`src/rtl/serial_frame_tx_pkg.sv`:
```
// Shared types and constants for the serial frame transmitter.
// Parity build option: SERIAL_FRAME_TX_PARITY_EN.
package serial_frame_tx_pkg;

    typedef enum logic [2:0] {
        IDLE = 3'd0,
        PRE  = 3'd1,
        DATA = 3'd2,
        PAR  = 3'd3,
        STOP = 3'd4
    } state_t;

    localparam logic STOP_LVL = 1'b0;
    localparam logic IDLE_LVL = 1'b0;

    // Legal ranges: WIDTH 1..32, PRE_LEN 1..8.
    function automatic bit params_ok(input int unsigned width, input int unsigned pre_len);
        return (width >= 1) && (width <= 32) && (pre_len >= 1) && (pre_len <= 8);
    endfunction

    // Counter must hold the longer of the preamble and data phases.
    function automatic int unsigned cnt_width(input int unsigned width, input int unsigned pre_len);
        int unsigned m;
        m = (width > pre_len) ? width : pre_len;
        return $clog2(m + 1);
    endfunction

endpackage

```
`src/rtl/serial_frame_tx_shreg.sv`:
```
// Loadable MSB-first shift register holding the word being transmitted.
// Used by serial_frame_tx in both parity (SERIAL_FRAME_TX_PARITY_EN) and plain builds.
module serial_frame_tx_shreg
    import serial_frame_tx_pkg::*;
#(
    parameter int unsigned WIDTH = 8
) (
    input  logic             CLK,
    input  logic             RST,
    input  logic             load,
    input  logic             shift,
    input  logic [WIDTH-1:0] din,
    output logic             msb
);

    logic [WIDTH-1:0] sreg;

    always_ff @(posedge CLK or posedge RST) begin
        if (RST) begin
            sreg <= '0;
        end else if (load) begin
            sreg <= din;
        end else if (shift) begin
            sreg <= sreg << 1;
        end
    end

    assign msb = sreg[WIDTH-1];

endmodule

```
`src/rtl/serial_frame_tx.sv`:
```
// Serial frame transmitter: preamble, data MSB-first, optional parity, stop.
// Define SERIAL_FRAME_TX_PARITY_EN to insert an even-parity bit after the data.
module serial_frame_tx
    import serial_frame_tx_pkg::*;
#(
    parameter int unsigned WIDTH       = 8,
    parameter int unsigned PRE_LEN     = 2,
    parameter logic [7:0]  PRE_PATTERN = 8'h02
) (
    input  logic             CLK,
    input  logic             RST,
    input  logic             Load_Valid,
    output logic             Load_Ready,
    input  logic [WIDTH-1:0] Load_Data,
    output logic             Ser_Out,
    output logic             Busy,
    output logic             Done
);

    localparam int unsigned CNT_W = cnt_width(WIDTH, PRE_LEN);
    localparam logic [PRE_LEN-1:0] PRE_BITS = PRE_PATTERN[PRE_LEN-1:0];

    if (!params_ok(WIDTH, PRE_LEN)) begin : g_param_check
        $error("serial_frame_tx: WIDTH must be 1..32 and PRE_LEN 1..8");
    end

    state_t             state;
    logic [CNT_W-1:0]   cnt;
    logic [PRE_LEN-1:0] pre_q;
    logic               sr_msb;
    logic               accept_c;
    logic               last_c;
    logic               shift_c;
`ifdef SERIAL_FRAME_TX_PARITY_EN
    logic               par_q;
`endif

    assign accept_c = Load_Valid & Load_Ready;
    assign last_c   = (cnt == CNT_W'(1));
    // Advance the word each time its current MSB is launched onto the line.
    assign shift_c  = ((state == PRE) && last_c) || ((state == DATA) && !last_c);

    serial_frame_tx_shreg #(
        .WIDTH (WIDTH)
    ) u_shreg (
        .CLK   (CLK),
        .RST   (RST),
        .load  (accept_c),
        .shift (shift_c),
        .din   (Load_Data),
        .msb   (sr_msb)
    );

    // Outputs are set on the edge that enters each state, so they line up with it.
    always_ff @(posedge CLK or posedge RST) begin
        if (RST) begin
            state      <= IDLE;
            cnt        <= '0;
            pre_q      <= '0;
            Ser_Out    <= IDLE_LVL;
            Busy       <= 1'b0;
            Done       <= 1'b0;
            Load_Ready <= 1'b1;
`ifdef SERIAL_FRAME_TX_PARITY_EN
            par_q      <= 1'b0;
`endif
        end else begin
            case (state)
                IDLE: begin
                    if (accept_c) begin
                        state      <= PRE;
                        cnt        <= CNT_W'(PRE_LEN);
                        Ser_Out    <= PRE_BITS[PRE_LEN-1];
                        pre_q      <= PRE_BITS << 1;
                        Busy       <= 1'b1;
                        Load_Ready <= 1'b0;
`ifdef SERIAL_FRAME_TX_PARITY_EN
                        par_q      <= ^Load_Data;
`endif
                    end
                end
                PRE: begin
                    if (last_c) begin
                        state   <= DATA;
                        cnt     <= CNT_W'(WIDTH);
                        Ser_Out <= sr_msb;
                    end else begin
                        cnt     <= cnt - CNT_W'(1);
                        Ser_Out <= pre_q[PRE_LEN-1];
                        pre_q   <= pre_q << 1;
                    end
                end
                DATA: begin
                    if (last_c) begin
`ifdef SERIAL_FRAME_TX_PARITY_EN
                        state   <= PAR;
                        cnt     <= CNT_W'(1);
                        Ser_Out <= par_q;
`else
                        state   <= STOP;
                        cnt     <= CNT_W'(1);
                        Ser_Out <= STOP_LVL;
                        Done    <= 1'b1;
`endif
                    end else begin
                        cnt     <= cnt - CNT_W'(1);
                        Ser_Out <= sr_msb;
                    end
                end
                PAR: begin
                    state   <= STOP;
                    cnt     <= CNT_W'(1);
                    Ser_Out <= STOP_LVL;
                    Done    <= 1'b1;
                end
                STOP: begin
                    state      <= IDLE;
                    cnt        <= '0;
                    Ser_Out    <= IDLE_LVL;
                    Busy       <= 1'b0;
                    Done       <= 1'b0;
                    Load_Ready <= 1'b1;
                end
                default: begin
                    state      <= IDLE;
                    cnt        <= '0;
                    Ser_Out    <= IDLE_LVL;
                    Busy       <= 1'b0;
                    Done       <= 1'b0;
                    Load_Ready <= 1'b1;
                end
            endcase
        end
    end

endmodule
```
`config.mk`:
```
export PLATFORM = ihp-sg13g2
export DESIGN_NAME = serial_frame_tx
export DESIGN_NICKNAME = d
export VERILOG_FILES = /design/src/rtl/serial_frame_tx_pkg.sv /design/src/rtl/serial_frame_tx_shreg.sv /design/src/rtl/serial_frame_tx.sv
export SDC_FILE = /design/constraint.sdc
export NUM_CORES = 1
export LEC_CHECK = 0
export BUFFER_PORTS_ARGS = -buffer_cell sg13g2_buf_1
export CORE_AREA = 18 18 81 84
export DETAILED_ROUTE_END_ITERATION = 10
export DIE_AREA = 0 0 99 102
export GPL_TIMING_DRIVEN = 0
export PLACE_DENSITY = 0.79
export SETUP_SLACK_MARGIN = 0.05
export SYNTH_ARGS = -nofsm -noshare
export SYNTH_HDL_FRONTEND = slang
export SYNTH_HIERARCHICAL = 1
export SYNTH_SLANG_ARGS = --single-unit
export TNS_END_PERCENT = 30
```
`constraint.sdc`:
```
create_clock -name CLK -period 1.5 [get_ports CLK]
set_input_delay 0.15 -clock CLK [delete_from_list [all_inputs] [get_ports CLK]]
set_output_delay 0.15 -clock CLK [all_outputs]
set_load 0.03 [all_outputs]
```
* Yosys cells after proc, flatten, opt, wreduce, memory -nomap -nowiden *
Index checks and enable logic that the tools add are counted.

storage, ports and cells
  register bits = 21
  input bits = 11
  output and inout bits = 4
  logic and storage cells = 55

cells by class
  add/subtract/negate cells = 1
  eq/ne operators = 8
  muxes and demuxes = 22
  bitwise operators = 3
  reductions and logical operators = 13

operators with widths
  cell                   count
  $mux W8                2
  $pmux W4 S4            1
  $mux W4                3
  $pmux W3 S4            1
  $mux W3                3
  $ne A2 B2 Y1 const B   4
  $eq A3 B2 Y1 const B   2
  $pmux W1 S3            2
  $reduce_and A3 Y1      2
  $mux W1                5
  $eq A4 B1 Y1 const B   1
  $mux W2                2
  $pmux W1 S2            2
  $pmux W2 S2            1
  $reduce_and A2 Y1      2
  $reduce_bool A2 Y1     2
  $sub A4 B1 Y4 const B  1
  $eq A3 B1 Y1 const B   1
  $logic_not A3 Y1       1
  $reduce_or A3 Y1       1
  $logic_and A1 B1 Y1    2
  $not A1 Y1             2
  $reduce_or A2 Y1       1
  $and A1 B1 Y1          1
  other kinds (2)        2

* Longest topological paths before layout *
Gate-level depths: netlist (run 1).

  depth after elaboration = 6
  mapped depth = 7
  mapped depth without buffers = 6

* Cells and area by module *
The synthesis (run 1) kept the hierarchy.

by module, submodules not included
  module                 instances  cells an instance  area each (sq um)  seq. area each (sq um)
  serial_frame_tx        1          65                 1,055.9            538.9
  serial_frame_tx_shreg  1          28                 736.6              391.9

* Worst setup path before layout (run 1) *
No wires, ideal clock.

  path kind = register -> register
  from = register cnt[0]
  to = register u_shreg.sreg[7]
  library setup time = 0.122 ns
  arrival time = 1.207 ns
  data required time = 1.378 ns
  setup slack = 0.171 ns
  cell stages (with the launch flop) = 8
  path buffers = 1
  clock period less this slack = 1.329 ns
  cells stage by stage = dfrbpq_1 > inv_4 > nor4_2 > nand3b_1 > a21oi_1 > buf_16 > mux2_1 > mux2_1

on the way
  longest elaborated chain between the ends = 5
  elaborated cells between the ends (all ways) = 6
  those cells by class = 1 x eq/ne; 5 x reduce/logical

RTL lines
  item                                   RTL line                     RTL
  from (decl)                            serial_frame_tx.sv:28        logic [CNT_W-1:0] cnt;
  from (signal assigned)                 serial_frame_tx.sv:72        cnt <= CNT_W'(PRE_LEN);
  from (signal assigned)                 serial_frame_tx.sv:85        cnt <= CNT_W'(WIDTH);
  from (signal assigned)                 serial_frame_tx.sv:88        cnt <= cnt - CNT_W'(1);
  $eq A4 B1 Y1 *                         serial_frame_tx.sv:39        assign last_c = (cnt == CNT_W'(1));
  $logic_not A1 Y1                       serial_frame_tx.sv:41        assign shift_c = ((state == PRE) && last_c) || ((state == DATA) && !last_c);
  $logic_and A1 B1 Y1                    serial_frame_tx.sv:41
  $logic_or A1 B1 Y1 *                   serial_frame_tx.sv:41
  via shift_c                            serial_frame_tx.sv:33        logic shift_c;
  $reduce_bool A2 Y1 (no source line) *  --
  to (signal assigned)                   serial_frame_tx_shreg.sv:22  sreg <= din;
  to (signal assigned)                   serial_frame_tx_shreg.sv:24  sreg <= sreg << 1;
  to (decl)                              serial_frame_tx_shreg.sv:16  logic [WIDTH-1:0] sreg;

The timed path passes the listed nets; every way through them passes the cells marked *.
A chain may end at the register's enable or synchronous reset.

* Final worst setup path (run 1) *
  from = register state[0]
  to = register u_shreg.sreg[3]

on the way
  longest elaborated chain between the ends = 4
  elaborated cells between the ends (all ways) = 6
  those cells by class = 2 x eq/ne; 4 x reduce/logical

RTL lines
  item                                          RTL line               RTL
  from (decl)                                   serial_frame_tx.sv:27  state_t state;
  from (signal assigned)                        serial_frame_tx.sv:57  state <= IDLE;
  from (signal assigned)                        serial_frame_tx.sv:71  state <= PRE;
  from (signal assigned)                        serial_frame_tx.sv:84  state <= DATA;
  $eq A3 B1 Y1 or $eq A3 B2 Y1 (tied branches)  serial_frame_tx.sv:41
  $logic_and A1 B1 Y1                           serial_frame_tx.sv:41
  $logic_or A1 B1 Y1 *                          serial_frame_tx.sv:41
  via shift_c                                   serial_frame_tx.sv:33
  $reduce_bool A2 Y1 (no source line) *         --

Marked as above.

==> results.cfg, run 1 <==
[grt]
grt_util_metal2_pct = 11.28
grt_first_pass_wirelength_mm = 4.730
use_metal4_pct = 0
groute.usage.overall_pct = 4.349
antenna_found_initial = 0
globalRoute.totalOverflow = 0
grt_max_degree = 9
grt_util_metal3_pct = 6.577
grt_pass1_vias = 792
grt-busiest-layer = Metal2

[pwr]
totalPowerFinal_uw = 2053
p_per_area_mw_per_mm2 = 1028
p_leak_uw = 0.1343
worst_ir_drop_vdd_mv = 9.908

[cells_and_area]
fill_cells = 240
drive_gt1_share_pct = 7.500
fin_nets = 132
mostFrequentLayoutCell = buf_1
diodes = 0
layout_common_cells = buf_1 (24), dfrbpq_1 (19), mux2_1 (15), nor2_1 (7), a21oi_1 (7)
area_growth_pct = 11.34

[logic_synthesis]
syn_inst = 93
seq_area_frac_synth_pct = 51.92
synthesis.area_mm2 = 0.001793
syn_area_per_cell_um2 = 19.28
ys_warn_count = 4
ys_ff_latch = 19
syn-num-nets = 104
synth_cell_type_count = 23

[timing]
period_share_pct = 88.41
hold_violations = 0
setup_viol = 0
slew_headroom_pct = 89.62
fmax_mhz = 754.1
fin_setup_tns_ns = 0
drv_fanout = 0
fin_skew_ns = 0.003243
slew_viol_final = 0
grt_setup_unrepaired = no
min_period_ns = 1.326
tightest_slew_ns = 0.2604

[job]
maxCapViolCount = 0

[hold_path]
worstHoldStart = Load_Data[0]
worstHoldPathType = in -> reg

[placed_design]
numPortBuffers = 14
place_congestion = 0.4893
dp_hpwl_mm = 2.133

[route]
route.vias.total = 748
wl_per_cell_um = 23.12
drt-initial-drc-count = 88
wl_metal3_mm = 1.189
drt_pre_antenna_iters = 4
drt_wl_total_mm = 2.774
postRouteAntennaNets = 0
vias_per_cell = 6.233
drc = 0
metal2_length_mm = 1.517
dr_wl_metal4_um = 67

[floorplanning]
num_rows = 17
die_area_mm2 = 0.01010
coreArea_mm2 = 0.004010
start_util_pct = 44.71
num_tap_cells = 0
fp.dieH_um = 102
die_x_um = 99
boundaryPins = 15

[clocking]
htreeDepth = 2
ctsResizeCount = 0
clk_pin_slew_worst_paths_ns = 0.06
cts_buffers = 5
cts_tree = done
clockBufferDepth = 2
cts.sink_count = 19
clock-root-buffer = buf_2
postCtsHoldBufs = 0
clk_latency_ns = 0.19

[setup_path]
crit_path_start = state[0]$_DFFE_PP0P_
r2r-start = state[0]$_DFFE_PP0P_
cp.arrival_ns = 1.40
worstPathRequired_ns = 1.57
cp-end-kind = register
start_kind = register
worstSetupPathType = reg -> reg
cp_max_fo = 8

[run_status]
status = complete, no violations
-- metal layers --
| layer | vias to the layer above | share of wire, % |
|---|---|---|
| Metal1 | 392 | - |
| Metal2 | 340 | 55 |
| Metal3 | 16 | 43 |
| Metal4 | 0 | 2.4 |
| Metal5 | - | 0 |
-- path summary, 6_finish.rpt --
check,cells past startpoint,end,slack (ns)
min reg2reg,2,Busy$_DFFE_PP0P_,0.29
min,3,u_shreg/sreg[0]$_DFFE_PP0P_,0.13
max reg2reg,8,u_shreg/sreg[3]$_DFFE_PP0P_,0.17
max in group asynchronous,3,Busy$_DFFE_PP0P_,0.92
max,8,u_shreg/sreg[3]$_DFFE_PP0P_,0.17
min in group asynchronous,2,cnt[2]$_DFFE_PP0P_,0.26
-- layout make-up --
cell class                      instances  area [um^2]  area share [%]
Sequential cell                        19        930.8           46.64
Buffer                                  5        81.65           4.091
Multi-Input combinational cell         63        742.1           37.18
Inverter                                6        38.10           1.909
Clock inverter                          1        5.443          0.2727
Clock buffer                            5        45.36           2.273
Timing Repair Buffer                   21        152.4           7.636
-- kinds of logic (layout without fill, tap and decap cells) --
group	after synthesis	count (layout)	share of synthesized area, %
compound gates	16	16	8.703
flops	19	19	51.92
mux	15	15	15.18
xor+xnor	3	3	2.429
buf+inv	11	38	6.680
simple gates	29	29	15.08
-- synth_stat cells, drive strengths merged --
master	count	share of area [%]
xor2	2	1.6
nor2	7	2.8
nor2b	3	1.5
nor3	5	2.5
nand2b	4	2.0
dfrbpq	19	52
a22oi	1	0.61
xnor2	1	0.81
a221oi	1	0.81
nor4	4	3.0
and2	1	0.51
o21ai	6	3.0
mux2	15	15
a21oi	7	3.5
nand3b	2	1.4
buf	5	4.6
a21o	1	0.71
nand2	3	1.2
inv	6	2.1
-- worst max-delay path: stages (launching register included) --
cell and delay [ns]:
dfrbpq_1 0.19, buf_1 0.09, buf_1 0.14, nor2b_1 0.11, nand2b_1 0.09, a21oi_1 0.17
buf_16 0.13, mux2_1 0.17, mux2_1 0.12
-- metrics by stage --
| step | std cells | utilization [%] | hold WS [ns] | instance area, um^2 | worst slack [ns] |
|---|---|---|---|---|---|
| CTS | 120 | 49.77 | 0.1161 | 1996 | 0.1727 |
| global placement | 107 | 47.24 | 0.2719 | 1894 | 0.05839 |
| finish | 120 | 49.77 | 0.1274 | 1996 | 0.1739 |
| floorplan | 93 | - | 0.2493 | 1793 | 0.1714 |
| global route | 120 | 49.77 | 0.1268 | 1996 | 0.05624 |
| detailed placement | 112 | 48.14 | 0.2790 | 1931 | 0.02480 |
-- registers in the layout, indices dropped and copies added, names as in the netlist --
name / cells
u_shreg/sreg: 8
Ser_Out: 1
Load_Ready: 1
state: 3
Done: 1
Busy: 1
cnt: 4
-- power breakdown --
group / total, uW / switching [uW] / internal (uW)
sequential: 1120 / 115 / 1010
combinational: 754 / 338 / 416
clock: 175 / 107 / 68.3
-- timing repair --
action / in CTS / in global routing
setup endpoints to repair: 7 / 0
setup buffers: 2 / 0
endpoints found under the hold margin: 0 / 0
Power figures use the tool's default switching activity.
==> run 2: changes to the inputs <==
Settings changed: BUFFER_PORTS_ARGS -buffer_cell sg13g2_buf_1 to -buffer_cell sg13g2_buf_2, PLACE_DENSITY 0.79 to 0.82.
Clock period 1.5 ns to 1.15 ns, I/O delays scaled along.
==> run 2 against run 1 <==
The flow now finishes with violations (negative setup slack); cell area grew 9.5%; first-iteration DRC count grew 8.0%; register-to-register slack lost 0.21 ns; clock power grew 47%; maximum frequency grew 12%; critical path depth shrank 1; setup slack lost 0.21 ns; combinational power grew 60%; via count grew 8.0%; non-clock buffer count grew 11; sequential cell count is the same; sequential power grew 29%.
==> results.cfg, run 2 (synthesis gave the netlist of run 1 again) <==
[clocking]
clockBufferDepth = 2
cts_tree = done
clk_latency_ns = 0.19
htreeDepth = 2
cts_buffers = 5
clk_pin_slew_worst_paths_ns = 0.06
cts.sink_count = 19
clock-root-buffer = buf_2
postCtsHoldBufs = 0

[floorplanning]
num_rows = 17
boundaryPins = 15
die_x_um = 99
start_util_pct = 44.71
coreArea_mm2 = 0.004010
num_tap_cells = 0
fp.dieH_um = 102
die_area_mm2 = 0.01010

[setup_path]
critical_path_buf_inv_count = 2
cpMostUsedCell = mux2_1
worstPathRequired_ns = 1.23
cp_max_fo = 8
crit_cells = 7
cp-end-kind = register
worst_path_max_delay_cell = dfrbpq_2
r2r-start = cnt[0]$_DFFE_PP0P_
crit_path_start = cnt[0]$_DFFE_PP0P_
cp.arrival_ns = 1.27
worstSetupPathType = reg -> reg
crit_family = simple AND/OR/NAND/NOR gates
slowest_delay_ns = 0.21
worstPathCellList = inv_4 > nor4_2 > nand3b_1 > a21oi_2 > buf_16 > mux2_1 > mux2_1
start_kind = register
ff2ff_path_depth = 7

[placed_design]
pre_cts_slack_ns = -0.1593
dp.cells = 112
placed_area_mm2 = 0.001967
dp_hpwl_mm = 2.207
place_congestion = 0.5122
numPortBuffers = 14

[pwr]
switchingPower_uw = 795.3
seqPwrFrac_pct = 49.6
p_per_area_mw_per_mm2 = 1329
p_int_uw = 2109
p_comb_share_pct = 41.5
totalPowerFinal_uw = 2904
clkPwrFrac_pct = 8.9
p_leak_uw = 0.1266
worst_ir_drop_vdd_mv = 10.41
swShare_pct = 27.38

[hold_path]
worstHoldPathType = in -> reg
holdPathStages = 3
worstHoldStart = Load_Data[0]

[timing]
min_period_ns = 1.189
tightest_slew_ns = 0.2723
grt_setup_unrepaired = yes
setup_viol = 7
drv_fanout = 0
fin_ws_ns = -0.03853
period_share_pct = 103.4
slew_headroom_pct = 89.14
hold_violations = 0
slew_viol_final = 0
fin_skew_ns = 0.004008
fmax_mhz = 841.4

[cells_and_area]
final_cells = 133
area_growth_pct = 21.86
drive_gt1_share_pct = 28.57
largest_reg_flops = 8
mostFrequentLayoutCell = buf_2
final_core_util_pct = 54.48
fill_cells = 225
layout_common_cells = buf_2 (23), buf_1 (16), mux2_1 (15), dfrbpq_1 (14), nor2_1 (7)
final_area_mm2 = 0.002185
top_register = u_shreg/sreg
top_regs = u_shreg/sreg (8), cnt (4), state (3)
diodes = 0
fin_nets = 143

[route]
postRouteAntennaNets = 0
drt-initial-drc-count = 95
drt_wl_total_mm = 3.106
route.vias.total = 808
vias_per_cell = 6.075
drt_pre_antenna_iters = 4
wl_per_cell_um = 23.35
drc = 0

[grt]
grt_pass1_vias = 864
globalRoute.totalOverflow = 0
antenna_found_initial = 0
grt_max_degree = 9
grt_first_pass_wirelength_mm = 5.284
groute.usage.overall_pct = 4.892

[run_status]
violations = negative setup slack
status = finished, violations left

[job]
maxCapViolCount = 0
==> run 2: cell count changes in the layout (fill, tap and decap cells not counted), moves of 2 or more <==
cell,before,now
buf_2,5,23
dfrbpq_2,0,5
nor2b_1,3,1
buf_8,0,2
nor2b_2,0,2
buf_1,24,16
dfrbpq_1,19,14
==> run 2: power groups by stage <==
| stage | logic [uW] | clock network, uW | registers [uW] |
|---|---|---|---|
| floorplan | 763 | 0 | 1490 |
| global placement | 941 | 0 | 1480 |
| detailed placement | 992 | 0 | 1490 |
| CTS | 1170 | 263 | 1440 |
| global route | 1310 | 289 | 1470 |
| finish | 1210 | 258 | 1440 |
==> run 2: repair_timing <==
action                                  4_1_cts  5_1_grt
endpoints found under the setup margin        8        9
setup buffers                                13        1
resized for setup                            10        5
pin swaps                                     4        1
==> run 2: cell type report <==
class	count	area (um^2)	share of cell area (%)
flip-flops and latches	19	939.9	43.02
clock buffers	7	59.88	2.741
inverters	6	38.10	1.744
multi-input cells	63	754.8	34.55
plain buffers	5	85.28	3.904
clock inverters	1	5.443	0.2492
repair buffers	32	301.2	13.79
==> run 2: final timing paths <==
check,endpoint,slack (ns)
max,u_shreg/sreg[6]$_DFFE_PP0P_,-0.04
min,u_shreg/sreg[0]$_DFFE_PP0P_,0.1
max reg2reg,u_shreg/sreg[6]$_DFFE_PP0P_,-0.04
min reg2reg,Busy$_DFFE_PP0P_,0.29
max in group asynchronous,Done$_DFFE_PP0P_,0.64
min in group asynchronous,state[2]$_DFFE_PP0P_,0.19
==> run 2: worst min-delay path: cells and delay by family <==
family                 cells  cell delay, ns
buffers and inverters      1            0.06
AOI/OAI and AO/OA          1            0.05
and+or+nand+nor            1            0.04
==> run 2: per-layer routing <==
metal   part of all wire [%]  up-vias  wire length (um)  track usage [%]
Metal5                     0        -                 0                0
Metal4                   4.7        0               146                0
Metal3                    42       33              1320            7.023
Metal2                    53      360              1639            13.16
Metal1                     -      415                 -                -
==> run 2: per-stage QoR <==
stage | hold slack (ns) | TNS, ns
floorplan | 0.2143 | -0.3698
global placement | 0.2741 | -1.048
detailed placement | 0.2787 | -1.096
CTS | 0.08951 | -0.008147
global route | 0.07230 | -0.7186
finish | 0.09649 | -0.2325
